`config.mk`:
```
export PLATFORM = asap7
export DESIGN_NAME = uart_rx
export DESIGN_NICKNAME = d
export VERILOG_FILES = /design/src/rtl/uart_rx.sv
export SDC_FILE = /design/constraint.sdc
export NUM_CORES = 1
export LEC_CHECK = 0
export ABC_AREA = 1
export BUFFER_PORTS_ARGS = -buffer_cell BUFx2_ASAP7_75t_R
export CAP_MARGIN = 20
export CORE_AREA = 1 1 10.9 11.1
export CORNER = BC
export DETAILED_ROUTE_END_ITERATION = 6
export DIE_AREA = 0 0 11.9 12.1
export GPL_TIMING_DRIVEN = 0
export PLACE_DENSITY = 0.77
export SETUP_SLACK_MARGIN = 40.0
export SYNTH_ARGS = -nofsm -noshare
export SYNTH_HDL_FRONTEND = slang
export SYNTH_SLANG_ARGS = --single-unit
```
`constraint.sdc`:
```
# times in ps, capacitances in fF
create_clock -name clk -period 191 [get_ports clk]
set_clock_uncertainty 10 [all_clocks]
set_input_delay 9.55 -clock clk [delete_from_list [all_inputs] [get_ports clk]]
set_output_delay 9.55 -clock clk [all_outputs]
set_load 1 [all_outputs]
```
`src/rtl/uart_rx.sv`:
```
// uart_rx: 16x-oversampling UART receiver with a one-entry holding register.
//
// Decodes frames of 5-8 data bits (LSB first), optional even/odd parity and
// 1 or 2 stop bits. Each decoded character is offered through rx_data with
// a rx_valid/rx_ready handshake. Parity, framing and overrun errors are
// reported alongside the held character.
//
// Ports:
//   clk          system clock
//   reset_n      asynchronous active-low reset
//   rx           serial input, asynchronous, idles high
//   data_bit_num data bits: 00=5, 01=6, 10=7, 11=8
//   stop_bit_num 0 = one stop bit, 1 = two stop bits
//   parity_en    parity bit present
//   parity_type  1 = even, 0 = odd
//   rx_ready     consumer accepts the held character
//   rx_data      held character, LSB-aligned, unused upper bits 0
//   rx_valid     holding register full
//   parity_err   parity mismatch on the held character
//   frame_err    a stop bit of the held character was sampled 0
//   overrun_err  a frame was dropped because the holding register was full
//   rts_n        flow control, 0 = ready to receive (mirrors rx_valid)
module uart_rx #(
  parameter int BAUD_RATE     = 115200,
  parameter int FREQUENCY_CLK = 50000000
) (
  input  logic       clk,
  input  logic       reset_n,
  input  logic       rx,
  input  logic [1:0] data_bit_num,
  input  logic       stop_bit_num,
  input  logic       parity_en,
  input  logic       parity_type,
  input  logic       rx_ready,
  output logic [7:0] rx_data,
  output logic       rx_valid,
  output logic       parity_err,
  output logic       frame_err,
  output logic       overrun_err,
  output logic       rts_n
);

  localparam int DIV_RAW = FREQUENCY_CLK / (BAUD_RATE * 16);
  localparam int DIV     = (DIV_RAW < 2) ? 2 : DIV_RAW;
  localparam int DW      = $clog2(DIV);

  typedef enum logic [2:0] {
    IDLE,
    START,
    DATA,
    PARITY,
    STOP1,
    STOP2
  } state_t;

  state_t      state;
  logic        rx_meta;
  logic        rx_s;
  logic        rx_q;
  logic [DW-1:0] div_cnt;
  logic [3:0]  tcnt;
  logic [2:0]  bit_cnt;
  logic [7:0]  shift;
  logic        parity_bad;
  logic        frame_bad;

  // Frame format captured at the validated start bit, so configuration
  // changes mid-frame only affect the next frame.
  logic [1:0]  data_bits_sh;
  logic        stop2_sh;
  logic        par_en_sh;
  logic        par_type_sh;

  logic        tick;
  logic        sample;
  logic        complete;
  logic        frame_new;
  logic        par_expected;
  logic [2:0]  last_idx;

  assign tick         = (state != IDLE) && (div_cnt == DW'(DIV - 1));
  // Mid-bit point of every bit after the start bit.
  assign sample       = tick && (tcnt == 4'd15);
  assign complete     = sample && (((state == STOP1) && !stop2_sh) || (state == STOP2));
  // Frame error of the completing frame includes the stop bit sampled now.
  assign frame_new    = frame_bad | ~rx_s;
  // Unused upper bits of shift are 0, so the 8-bit reduction covers N bits.
  assign par_expected = par_type_sh ? ^shift : ~^shift;
  assign last_idx     = 3'd4 + {1'b0, data_bits_sh};

  always_ff @(posedge clk or negedge reset_n) begin
    if (!reset_n) begin
      state        <= IDLE;
      rx_meta      <= 1'b1;
      rx_s         <= 1'b1;
      rx_q         <= 1'b1;
      div_cnt      <= '0;
      tcnt         <= 4'd0;
      bit_cnt      <= 3'd0;
      shift        <= 8'd0;
      parity_bad   <= 1'b0;
      frame_bad    <= 1'b0;
      data_bits_sh <= 2'd3;
      stop2_sh     <= 1'b0;
      par_en_sh    <= 1'b0;
      par_type_sh  <= 1'b0;
      rx_data      <= 8'd0;
      rx_valid     <= 1'b0;
      parity_err   <= 1'b0;
      frame_err    <= 1'b0;
      overrun_err  <= 1'b0;
      rts_n        <= 1'b0;
    end else begin
      rx_meta <= rx;
      rx_s    <= rx_meta;
      rx_q    <= rx_s;

      // Held at 0 in IDLE so the divider phase starts fresh on entry to START.
      if (state == IDLE || div_cnt == DW'(DIV - 1))
        div_cnt <= '0;
      else
        div_cnt <= div_cnt + DW'(1);

      if (tick)
        tcnt <= tcnt + 4'd1;

      case (state)
        IDLE: begin
          tcnt <= 4'd0;
          if (rx_q && !rx_s)
            state <= START;
        end
        START: begin
          if (tick && tcnt == 4'd7) begin
            if (rx_s) begin
              state <= IDLE;
            end else begin
              data_bits_sh <= data_bit_num;
              stop2_sh     <= stop_bit_num;
              par_en_sh    <= parity_en;
              par_type_sh  <= parity_type;
              tcnt         <= 4'd0;
              bit_cnt      <= 3'd0;
              shift        <= 8'd0;
              parity_bad   <= 1'b0;
              frame_bad    <= 1'b0;
              state        <= DATA;
            end
          end
        end
        DATA: begin
          if (sample) begin
            shift[bit_cnt] <= rx_s;
            bit_cnt        <= bit_cnt + 3'd1;
            if (bit_cnt == last_idx)
              state <= par_en_sh ? PARITY : STOP1;
          end
        end
        PARITY: begin
          if (sample) begin
            parity_bad <= rx_s ^ par_expected;
            state      <= STOP1;
          end
        end
        STOP1: begin
          if (sample) begin
            if (stop2_sh) begin
              frame_bad <= ~rx_s;
              state     <= STOP2;
            end else begin
              state <= IDLE;
            end
          end
        end
        STOP2: begin
          if (sample)
            state <= IDLE;
        end
        default: state <= IDLE;
      endcase

      // Holding register: a completing frame loads if the slot is empty or
      // being emptied this cycle, otherwise it is dropped as an overrun.
      if (complete) begin
        if (!rx_valid || rx_ready) begin
          rx_data     <= shift;
          parity_err  <= parity_bad;
          frame_err   <= frame_new;
          rx_valid    <= 1'b1;
          rts_n       <= 1'b1;
          overrun_err <= 1'b0;
        end else begin
          overrun_err <= 1'b1;
        end
      end else if (rx_valid && rx_ready) begin
        rx_valid    <= 1'b0;
        rts_n       <= 1'b0;
        parity_err  <= 1'b0;
        frame_err   <= 1'b0;
        overrun_err <= 1'b0;
      end
    end
  end

endmodule

```
# [After elaboration in Yosys (flattened, before gate mapping)]
# Cells that the tools add are included.
[word_totals] ff_bits=45 output_inout_bits=13 word_cells=120 input_bits=9
[op_classes] add_sub_neg=4 muxes=44 n_bitwise=3 magnitude_cmp=2 eq_ne=19 n_reduce_logical=29
[op_table] op="$mux W3" n=12
[op_table] op="$mux W8" n=3
[op_table] op="$pmux W3 S6" n=1
[op_table] op="$mux W1" n=16
[op_table] op="$ne A2 B2 Y1 const B" n=8
[op_table] op="$pmux W8 S2" n=1
[op_table] op="$mux W4" n=3
[op_table] op="$bwmux W8" n=1
[op_table] op="$logic_and A1 B1 Y1" n=8
[op_table] op="$pmux W4 S2" n=1
[op_table] op="$reduce_and A4 Y1" n=2
[op_table] op="$reduce_bool A2 Y1" n=4
[op_table] op="$reduce_xnor A8 Y1" n=1
[op_table] op="$reduce_xor A8 Y1" n=1
[op_table] op="$reduce_and A7 Y1" n=1
[op_table] op="$eq A3 B2 Y1 const B" n=2
[op_table] op="$eq A3 B3 Y1 const B" n=2
[op_table] op="$pmux W3 S2" n=1
[op_table] op="$add A5 B1 Y5 const B" n=1
[op_table] op="$eq A5 B5 Y1 const B" n=1
[op_table] op="$mux W5" n=1
[op_table] op="$reduce_and A5 Y1" n=1
[op_table] op="$add A4 B1 Y4 const B" n=1
[op_table] op="$eq A4 B3 Y1 const B" n=1
[op_table] op="other kinds (20)" n=27

# [Longest topological paths before layout]
# Gate-level depths: netlist (run 1).
[logic_depth] ltp_word=7 depth_mapped=9 ltp_nobuf=9

# [Worst setup path before layout (run 1)]
# Ideal clock, no wire load.
[synth_path] path_kind="register to register" startpoint="register state[1]" endpoint="register par_en_sh" path_buffers=1 t_arrival_ps=189.5 stages_incl_launch_ff=9 setup_ps=14.6 slack_ps=-23.1 required_time_ps=166.4 period_less_slack_ps=214.1 cell_sequence="DFFASRHQNx1 NAND2x2 NOR2x1 AND2x2 INVx1 NOR2x1 BUFx6f NOR2x1 AO21x2"
[synth_via] elab_chain_cells=4 word_cells_on_any_way=5 classes_between="eq/ne: 1; reduce/logical: 4"
[synth_lines] item="start, declared" line_no="56" rtl="state_t state;"
[synth_lines] item="start signal, assigned" line_no="156" rtl="state <= par_en_sh ? PARITY : STOP1;"
[synth_lines] item="$reduce_bool A3 Y1" line_no="81" rtl="assign tick = (state != IDLE) && (div_cnt == DW'(DIV - 1));"
[synth_lines] item="$logic_and A1 B1 Y1" line_no="81"
[synth_lines] item="$logic_and A1 B1 Y1" line_no="134" rtl="if (tick && tcnt == 4'd7) begin"
[synth_lines] item="$reduce_and A3 Y1 (no source line) (*)"
[synth_lines] item="end signal, assigned" line_no="140" rtl="par_en_sh <= parity_en;"
[synth_lines] item="end, declared" line_no="71" rtl="logic par_en_sh;"
# Every way passes the cells marked *; elsewhere a longest branch is shown, timed or not.
# A chain may end at the register's enable or synchronous reset.

# [Worst setup path in the final report (run 1)]
[layout_path] startpoint="register div_cnt[2]" endpoint="register par_type_sh"
[layout_via] elab_chain_cells=4
[layout_lines] item="start, declared" line_no="60" rtl="logic [DW-1:0] div_cnt;"
[layout_lines] item="start signal, assigned" line_no="122" rtl="div_cnt <= div_cnt + DW'(1);"
[layout_lines] item="$eq A5 B5 Y1" line_no="81"
[layout_lines] item="$logic_and A1 B1 Y1" line_no="81"
[layout_lines] item="$logic_and A1 B1 Y1" line_no="134"
[layout_lines] item="$reduce_and A3 Y1 (no source line)"
[layout_lines] item="end signal, assigned" line_no="141" rtl="par_type_sh <= parity_type;"
[layout_lines] item="end, declared" line_no="72" rtl="logic par_type_sh;"
# Every way passes these cells.

==> results_dict.tcl, run 1 <==
set metrics [dict create \
    hold_violations 0 \
    combPwrFrac_pct 54.5 \
    grt_max_degree 28 \
    cp-end-kind "register" \
    ys_seq_elements 45 \
    fin_nets 454 \
    grt_pass1_vias 2994 \
    rsz0062_at_grt "true" \
    cpPeakStageDelay_ps 53 \
    tightest_slew_ps 92.2 \
    nFillCells 471 \
    die_area_um2 144 \
    synth_top_area_cell "DFFASRHQNx1" \
    wl_m3_um 408 \
    wl_m2_um 275 \
    via_per_inst 5.76 \
    setup_slack_ps -18.1 \
    switchingPower_uw 469 \
    fin_crit_sh_pct 109 \
    fp.dieW_um 11.9 \
    relSlewSlack_pct 71.2 \
    htreeDepth 2 \
    root_buffer "BUFx2" \
    violations "setup timing" \
    crit_path_frequent_cell "NOR2x2" \
    cts_made_buffers 5 \
    cp_cell_sequence "INVx2 > NOR3x2 > NAND3x2 > NOR2x2 > NAND2x2 > NOR2x2 > BUFx6f > NOR2x1 > AO21x2" \
    fin_crit_ps 209 \
    coreArea_um2 98.2 \
    final_cell_count_no_fill 520 \
    die_y_um 12.1 \
    p_leak_uw 0.0316 \
    path_clk_slew_ps 33 \
    vias 2995 \
    first_pass_iters 4 \
    track_usage_pct 6.88 \
    cts_sinks 45 \
    pin_count 22 \
    cp.required_ps 212 \
    synth_cell_type_count 28 \
    multiInputGateArea_um2 23.5 \
    highest_layer "M5" \
    setup_violations 36 \
    avgSynthCellArea_um2 0.144 \
    clk_path_buf_depth 2 \
    ff_latch_area_um2 17.1 \
    postRouteAntennaNets 0 \
    area_delta_synth_final_pct 31.3 \
    grt_pass1_wl_um 1310 \
    ff2ff_setup_slack_ps -18 \
    fin_setup_tns_ps -461 \
    ys_warn_count 1 \
    seq_power_share_pct 28.0 \
    cts_tree "built" \
    synth_top_area_share_pct 39.5 \
    hold_path_class "in2reg" \
    wl_per_cell_um 1.44 \
    route.m4.wl_um 50 \
    critical_path_class "reg2reg" \
    drt-initial-drc-count 108 \
    gp_congestion 0.529 \
    hpwl_um 489 \
    pwr-share-clk_pct 17.5 \
    total_power_uw 1020 \
    p_sw_share_pct 45.9 \
    drive_above_1_share_pct 39.5 \
    crit_path_start_kind "register" \
    internal-power_uw 554 \
    fp-row-count 37 \
    start_util_pct 43.9 \
    clk_latency_ps 43 \
    cp.arrival_ps 230 \
    n_antenna_cell 0 \
    post-route-drc-count 0 \
    dp.cells 438 \
    vdd_drop_max_v 0.00854 \
    synthCells 299 \
    ys_top_cells_by_area "DFFASRHQNx1 (40%), OAI21x1 (8.9%), NAND3x1 (7.1%)" \
    crit_slowest_cell "DFFASRHQNx1" \
    status "finished with violations" \
    port_buffers 21 \
    max-cap-violations 0 \
    ys_seq_area_share_pct 39.5 \
    power_density_nw_per_um2 18100 \
    syn-cell-area_um2 43.1 \
    slew_violations 0 \
    grt_overflow_total 0 \
    routed_wl_um 748 \
    max_freq_mhz 4780 \
    path_max_fanout 5 \
]
[sequential cells by signal (all words and copies together), names as in the netlist, 2 cells and up]
signal and flops:
rx_data 8, data_bits_sh 2, shift 8, bit_cnt 3
tcnt 4, state 3, div_cnt 5
[placed cells by master, fill, tap and decap left out, drive strengths merged]
cell / synthesis / routed
NOR2: 40 / 42
NAND2: 32 / 32
AOI221: 1 / 1
NAND3: 23 / 23
XOR2: 10 / 10
XNOR2: 3 / 3
AND2: 5 / 5
OAI21: 33 / 33
OAI22: 1 / 1
OR2: 1 / 1
DFFASRHQN: 45 / 45
NOR3: 3 / 3
AOI21: 12 / 12
AO21: 8 / 8
INV: 53 / 56
AND3: 14 / 14
OA21: 4 / 4
TIEHI: 1 / 45
BUF: 9 / 107
OA211: 1 / 1
[critical path, delay by kind of cell (launching register included)]
kind                   cells  cell delay [ps]
and+or+nand+nor            6               87
buffers and inverters      2               31
AOI/OAI and AO/OA          1               13
DFF                        1               53
[layer usage]
layer | up-vias | global-route usage, %
M4 | 13 | 1.42
M1 | 1179 | -
M3 | 109 | 15.1
M7 | - | 0
M6 | 0 | 0
M5 | 0 | 1.79
M2 | 1694 | 15.0
[timing repair]
action | in CTS | in global routing
endpoints found under the hold margin | 57 | 0
setup buffers | 39 | 3
setup endpoints to repair | 43 | 43
pin swaps | 26 | 6
hold buffers | 29 | 0
cloned | 3 | 0
gates resized for setup | 14 | 0
[cells in the mapped netlist, drive strengths merged]
library cell / instances
NOR3: 3
TIEHI: 1
OA211: 1
OR2: 1
XOR2: 10
AND2: 5
OAI21: 33
XNOR2: 3
NOR2: 40
OAI22: 1
OA21: 4
AOI221: 1
INV: 53
AND3: 14
DFFASRHQN: 45
BUF: 9
AO21: 8
NAND3: 23
AOI21: 12
NAND2: 32
[metrics by stage]
stage                     cell area (um^2)  hold slack, ps  worst slack, ps  util, %
final                                 56.6            1.33            -18.1     57.7
after global placement                48.9           0.634            -31.1     49.8
after detailed placement              48.9           0.768            -31.8     49.8
after CTS                             56.4            1.80            -17.6     57.4
after floorplan                       45.2           -26.2            -18.5        -
after global routing                  56.6            1.08            -24.4     57.7
[worst paths after layout]
kind / from / cells after the start / endpoint
setup / recovery: div_cnt[2] / 9 / par_type_sh
hold / removal: rx_ready / 5 / frame_err
setup reg to reg: div_cnt[2] / 9 / par_type_sh
hold reg to reg: rx_meta / 1 / rx_s
max in group asynchronous: reset_n / 7 / rx_data[7]
min in group asynchronous: reset_n / 6 / rx_meta
[cell families after synthesis]
family,count (synthesis),share of synthesized area (%)
compound gates,60,16.0
xor+xnor,13,4.83
buf+inv,62,7.60
flops,45,39.5
other cells,1,0.101
simple gates,118,31.9
[area by class of cell]
type                       instances  share of cell area (%)
buffer                             9                    1.49
tap                               74                    3.81
tie                               45                    3.47
timing repair buffer              93                    14.2
multi-input combinational        193                    41.4
inverter                          53                    4.40
sequential                        45                    30.1
clock buffer                       5                   0.644
clock inverter                     3                   0.463
[power groups by stage]
| stage | registers, uW | logic (uW) | clock network, uW |
|---|---|---|---|
| 3_3_place_gp | 311 | 398 | 0 |
| 6_report | 287 | 557 | 179 |
| 4_1_cts | 286 | 549 | 181 |
| 2_1_floorplan | 309 | 363 | 0 |
| 3_5_place_dp | 312 | 402 | 0 |
| 5_1_grt | 288 | 578 | 191 |
No activity file was read; power rests on OpenSTA's default activity.
==> run 2, diff against run 1 <==
==> config.mk (replaced) <==
export PLATFORM = asap7
export DESIGN_NAME = uart_rx
export DESIGN_NICKNAME = d
export VERILOG_FILES = /design/src/rtl/uart_rx.sv
export SDC_FILE = /design/constraint.sdc
export NUM_CORES = 1
export LEC_CHECK = 0
export BUFFER_PORTS_ARGS = -buffer_cell BUFx2_ASAP7_75t_R
export CAP_MARGIN = 20
export CORE_AREA = 1 1 10.4 10.6
export CORNER = BC
export DETAILED_ROUTE_END_ITERATION = 6
export DIE_AREA = 0 0 11.4 11.6
export GPL_TIMING_DRIVEN = 0
export PLACE_DENSITY = 0.76
export SETUP_SLACK_MARGIN = 40.0
export SYNTH_ARGS = -nofsm -noshare
export SYNTH_HDL_FRONTEND = slang
export SYNTH_SLANG_ARGS = --single-unit
==> results_dict.tcl, run 2 <==
set metrics [dict create \
    die_y_um 11.6 \
    synthCells 261 \
    routed_wl_um 743 \
    n_antenna_cell 0 \
    postRouteAntennaNets 0 \
    ys_warn_count 1 \
    hold_path_class "in2reg" \
    drive_above_1_share_pct 45.3 \
    yosys.cell_count.top_type "DFFASRHQNx1" \
    critical_path_class "reg2reg" \
    post-route-drc-count 0 \
    grt_pass1_wl_um 1240 \
    avgSynthCellArea_um2 0.146 \
    p_leak_uw 0.0340 \
    power_density_nw_per_um2 16600 \
    vias 2793 \
    cp.required_ps 210 \
    crit_slowest_cell "DFFASRHQNx1" \
    cp-end-kind "register" \
    clk_latency_ps 42 \
    tightest_slew_ps 83.0 \
    synth_top_area_cell "DFFASRHQNx1" \
    cts_made_buffers 5 \
    top_regs "rx_data: 8 flops, shift: 8 flops, div_cnt: 5 flops" \
    start_util_pct 43.3 \
    grt_pass1_vias 2622 \
    hpwl_um 463 \
    fin_setup_tns_ps -659 \
    max-cap-violations 0 \
    layout_commonest_cell "BUFx2" \
    syn-cell-area_um2 38.2 \
    hold_violations 0 \
    synth_cell_type_count 38 \
    track_usage_pct 6.99 \
    grt_max_degree 27 \
    cpPeakStageDelay_ps 47 \
    wl_per_cell_um 1.56 \
    fin_crit_sh_pct 115 \
    setup_slack_ps -29.1 \
    coreArea_um2 88.3 \
    ys_top_cells_by_area "DFFASRHQNx1 (45%), XNOR2x2 (4.6%), OA21x2 (4.3%)" \
    slew_violations 0 \
    path_max_fanout 4 \
    drt-initial-drc-count 32 \
    status "finished with violations" \
    cts_sinks 45 \
    seq_power_share_pct 38.6 \
    fp.dieW_um 11.4 \
    mostFrequentLayoutCells "BUFx2 (56), DFFASRHQNx1 (45), TIEHIx1 (45)" \
    area_delta_synth_final_pct 37.6 \
    relSlewSlack_pct 74.1 \
    async_reset_ff_share_pct 100 \
    path_clk_slew_ps 32 \
    cp_cell_sequence "BUFx6f > AND3x4 > OR3x1 > OR5x1 > BUFx6f > BUFx6f > NAND2x1 > OA21x2" \
    nFillCells 454 \
    fin_crit_ps 220 \
    switchingPower_uw 316 \
    cts_tree "built" \
    synth_top_area_share_pct 44.7 \
    internal-power_uw 555 \
    crit_path_start_kind "register" \
    combPwrFrac_pct 39.9 \
    fp-row-count 35 \
    fin_nets 414 \
    crit_path_frequent_cell "BUFx6f" \
    vdd_drop_max_v 0.00704 \
    final_core_util_pct 59.5 \
    grt_overflow_total 0 \
    ys_seq_area_share_pct 44.7 \
    synth_top_cells_by_count "DFFASRHQNx1 (45), INVx1 (36), NAND2x1 (17)" \
    htreeDepth 2 \
    die_area_um2 132 \
    first_pass_iters 4 \
    via_per_inst 5.87 \
    whs_ps 1.77 \
    violations "setup timing" \
    rsz0062_at_grt "true" \
    pin_count 22 \
    p_sw_share_pct 36.3 \
    ys_seq_elements 45 \
    clk_path_buf_depth 2 \
    setup_violations 35 \
    cp.arrival_ps 239 \
    port_buffers 21 \
    pwr-share-clk_pct 21.5 \
    max_freq_mhz 4540 \
    root_buffer "BUFx2" \
    gp_congestion 0.518 \
    synth_ff_type "DFFASRHQNx1" \
]
==> run 2: cell type report <==
type	instances	area, um^2	share of cell area, %
well taps	70	2.04	3.88
clock buffers	6	0.539	1.03
tie cells	45	1.97	3.74
clock inverters	2	0.160	0.305
plain buffers	11	1.33	2.52
multi-input cells	168	19.2	36.5
inverters	36	1.69	3.22
flip-flops and latches	45	17.1	32.5
repair buffers	93	8.57	16.3
==> run 2: through the flow <==
step,instances,total power [uW],setup slack [ps],instance area (um^2)
floorplan,305,575,-30.5,40.5
global placement,396,606,-40.7,44.0
detailed placement,396,611,-42.4,44.0
CTS,470,859,-31.0,51.4
global route,476,898,-34.6,52.6
finish,476,871,-29.1,52.6
==> run 2: power by group through the flow <==
stage	registers, uW	clock network [uW]	logic [uW]
5_1_grt	338	198	362
4_1_cts	336	189	335
3_3_place_gp	362	0	244
3_5_place_dp	363	0	247
2_1_floorplan	356	0	219
6_report	336	187	348
==> run 2: cells by family (layout without fill, tap and decap cells) <==
family / after synthesis / count (layout) / synth area share [%]
AOI/OAI and AO/OA: 68 / 68 / 20.9
xor gates and xnor gates: 14 / 14 / 5.88
buffers and inverters: 47 / 148 / 7.03
DFF: 45 / 45 / 44.7
other: 1 / 45 / 0.115
and+or+nand+nor: 86 / 86 / 21.4
==> run 2: timing repair <==
action | in CTS | in global routing
pin swaps | 19 | 21
gates resized for setup | 31 | 19
hold buffers | 29 | 0
hold endpoints to repair | 54 | 0
setup buffers | 36 | 6
cloned | 1 | 0
endpoints found under the setup margin | 40 | 44
==> run 2: worst paths after layout <==
kind | from | endpoint | slack (ps) | cells after the start
max reg2reg | state[0] | rx_data[0] | -29 | 8
max in group asynchronous | reset_n | tcnt[0] | 105 | 6
min | rx | rx_meta | 2 | 5
max | state[0] | rx_data[0] | -29 | 8
min in group asynchronous | reset_n | shift[5] | 3 | 5
min reg2reg | rx_meta | rx_s | 22 | 1
==> run 2: routing by layer <==
metal  routed length [um]  track usage [%]  part of all wire (%)
M6                      0                0                     0
M7                      0                0                     0
M2                    291             16.3                    39
M3                    385             14.8                    52
M5                     11             1.71                   1.5
M4                     55             1.15                   7.4
==> run 2: worst max-delay path: cells and delay by family, from the launching register on <==
family	cells	cell delay [ps]
buffers and inverters	3	45
DFF	1	47
AOI/OAI and AO/OA	1	17
and+or+nand+nor	4	86
==> run 3, diff against run 2 <==
--- a/config.mk
+++ b/config.mk
@@ -12,7 +12,7 @@
 export DETAILED_ROUTE_END_ITERATION = 6
 export DIE_AREA = 0 0 11.4 11.6
 export GPL_TIMING_DRIVEN = 0
-export PLACE_DENSITY = 0.76
+export PLACE_DENSITY = 0.74
 export SETUP_SLACK_MARGIN = 40.0
 export SYNTH_ARGS = -nofsm -noshare
 export SYNTH_HDL_FRONTEND = slang
==> constraint.sdc (replaced) <==
# times in ps, capacitances in fF
create_clock -name clk -period 230 [get_ports clk]
set_clock_uncertainty 10 [all_clocks]
set_input_delay 11.5 -clock clk [delete_from_list [all_inputs] [get_ports clk]]
set_output_delay 11.5 -clock clk [all_outputs]
set_load 1 [all_outputs]
==> results_dict.tcl, run 3 (same netlist as run 2, synthesis figures left out) <==
set metrics [dict create \
    tightest_slew_ps 110 \
    crit_path_frequent_cell "BUFx6f" \
    die_area_um2 132 \
    grt_pass1_wl_um 1220 \
    crit_path_start_kind "register" \
    fin_setup_tns_ps 0 \
    final_cell_count_no_fill 474 \
    wl_per_cell_um 1.58 \
    path_clk_slew_ps 33 \
    power_density_nw_per_um2 13800 \
    mostFrequentLayoutCells "BUFx2 (57), DFFASRHQNx1 (45), TIEHIx1 (45)" \
    rsz0062_at_grt "true" \
    fp-row-count 35 \
    status "finished clean" \
    first_pass_iters 3 \
    cts_sinks 45 \
    fin_crit_sh_pct 95.1 \
    layout_commonest_cell "BUFx2" \
    n_antenna_cell 0 \
    area_delta_synth_final_pct 36.2 \
    grt_max_degree 31 \
    preCtsSetupSlack_ps -3.96 \
    routed_wl_um 747 \
    root_buffer "BUFx2" \
    cts_made_buffers 5 \
    cp_cell_sequence "BUFx6f > BUFx4f > INVx4 > OR3x1 > BUFx6f > OR4x1 > BUFx3 > OA21x2 > NOR2x1" \
    postRouteAntennaNets 0 \
    grt_overflow_total 0 \
    relSlewSlack_pct 65.5 \
    cp-end-kind "register" \
    die_y_um 11.6 \
    path_buf_inv 5 \
    vias 2887 \
    pin_count 22 \
    start_util_pct 43.3 \
    fin_nets 412 \
    max-cap-violations 0 \
    path_max_fanout 6 \
    crit_slowest_cell "DFFASRHQNx1" \
    cts_tree "built" \
    hpwl_um 470 \
    track_usage_pct 6.98 \
    fp.dieW_um 11.4 \
    slew_violations 0 \
    clk_path_buf_depth 2 \
    p_leak_uw 0.0328 \
    hold_path_depth 5 \
    max_freq_mhz 4570 \
    grt_pass1_vias 2652 \
    crit_family "buffers and inverters" \
    coreArea_um2 88.3 \
    hold_violations 0 \
    clk_latency_ps 42 \
    post-route-drc-count 0 \
    critical_path_class "reg2reg" \
    dp.cells 396 \
    rr_worst_depth 9 \
    via_per_inst 6.09 \
    path_depth 9 \
    setup_slack_ps 11.2 \
    vdd_drop_max_v 0.00589 \
    nFillCells 448 \
    port_buffers 21 \
    setup_violations 0 \
    cp.required_ps 249 \
    drt-initial-drc-count 41 \
    drive_above_1_share_pct 44.6 \
    fin_crit_ps 219 \
    cpPeakStageDelay_ps 47 \
    hold_path_class "in2reg" \
    cp.arrival_ps 238 \
    top_regs "rx_data: 8 flops, shift: 8 flops, div_cnt: 5 flops" \
    gp_congestion 0.520 \
    htreeDepth 2 \
]
## run 3: through the flow
stage | hold WS [ps] | power (uW) | cell area, um^2 | utilization (%)
after floorplan | -24.3 | 478 | 40.4 | -
after global placement | 2.53 | 504 | 44.0 | 49.8
after detailed placement | 2.63 | 508 | 44.0 | 49.8
after CTS | 1.61 | 715 | 51.2 | 58.0
after global routing | 1.03 | 742 | 52.0 | 58.9
final | 2.13 | 719 | 52.0 | 58.9
## run 3: worst paths after layout
check	startpoint	slack [ps]	to
min	rx	2	rx_meta
max	state[0]	11	bit_cnt[1]
max in group asynchronous	reset_n	136	state[2]
min in group asynchronous	reset_n	7	frame_err
max reg2reg	state[0]	11	bit_cnt[1]
min reg2reg	rx_meta	23	rx_s
## run 3: area by class of cell
class | count | area [um^2] | area share (%)
sequential | 45 | 17.1 | 32.8
multi-input combinational | 168 | 19.2 | 36.9
timing repair buffer | 91 | 8.14 | 15.6
inverter | 36 | 1.69 | 3.25
clock inverter | 3 | 0.248 | 0.477
buffer | 11 | 1.31 | 2.52
tap | 70 | 2.04 | 3.93
clock buffer | 5 | 0.365 | 0.701
tie | 45 | 1.97 | 3.79
## run 3: repair_timing
action / CTS / global route
cloned: 2 / 0
pin swaps: 20 / 18
hold endpoints to repair: 54 / 0
hold buffers: 27 / 0
resized for setup: 29 / 9
setup buffers: 37 / 4
endpoints found under the setup margin: 34 / 37
## run 3: report_power, final
group	switching (uW)	total (uW)	leakage (uW)	internal (uW)
Sequential	27.6	280	0.00492	253
Combinational	136	295	0.0275	159
Clock	105	144	0.000397	38.9
## run 3: tightest hold or removal path: stages
cell	delay, ps
BUFx2	10
BUFx2	12
BUFx2	12
BUFx2	12
BUFx2	12
## run 3: metal layers
metal  vias up  global-route usage [%]  wire length (um)
M2        1616                    15.2               277
M4          11                    1.74                58
M3         139                    15.3               399
M5           0                    1.56                12
M6           0                       0                 0
M7           -                       0                 0
M1        1121                       -                 -
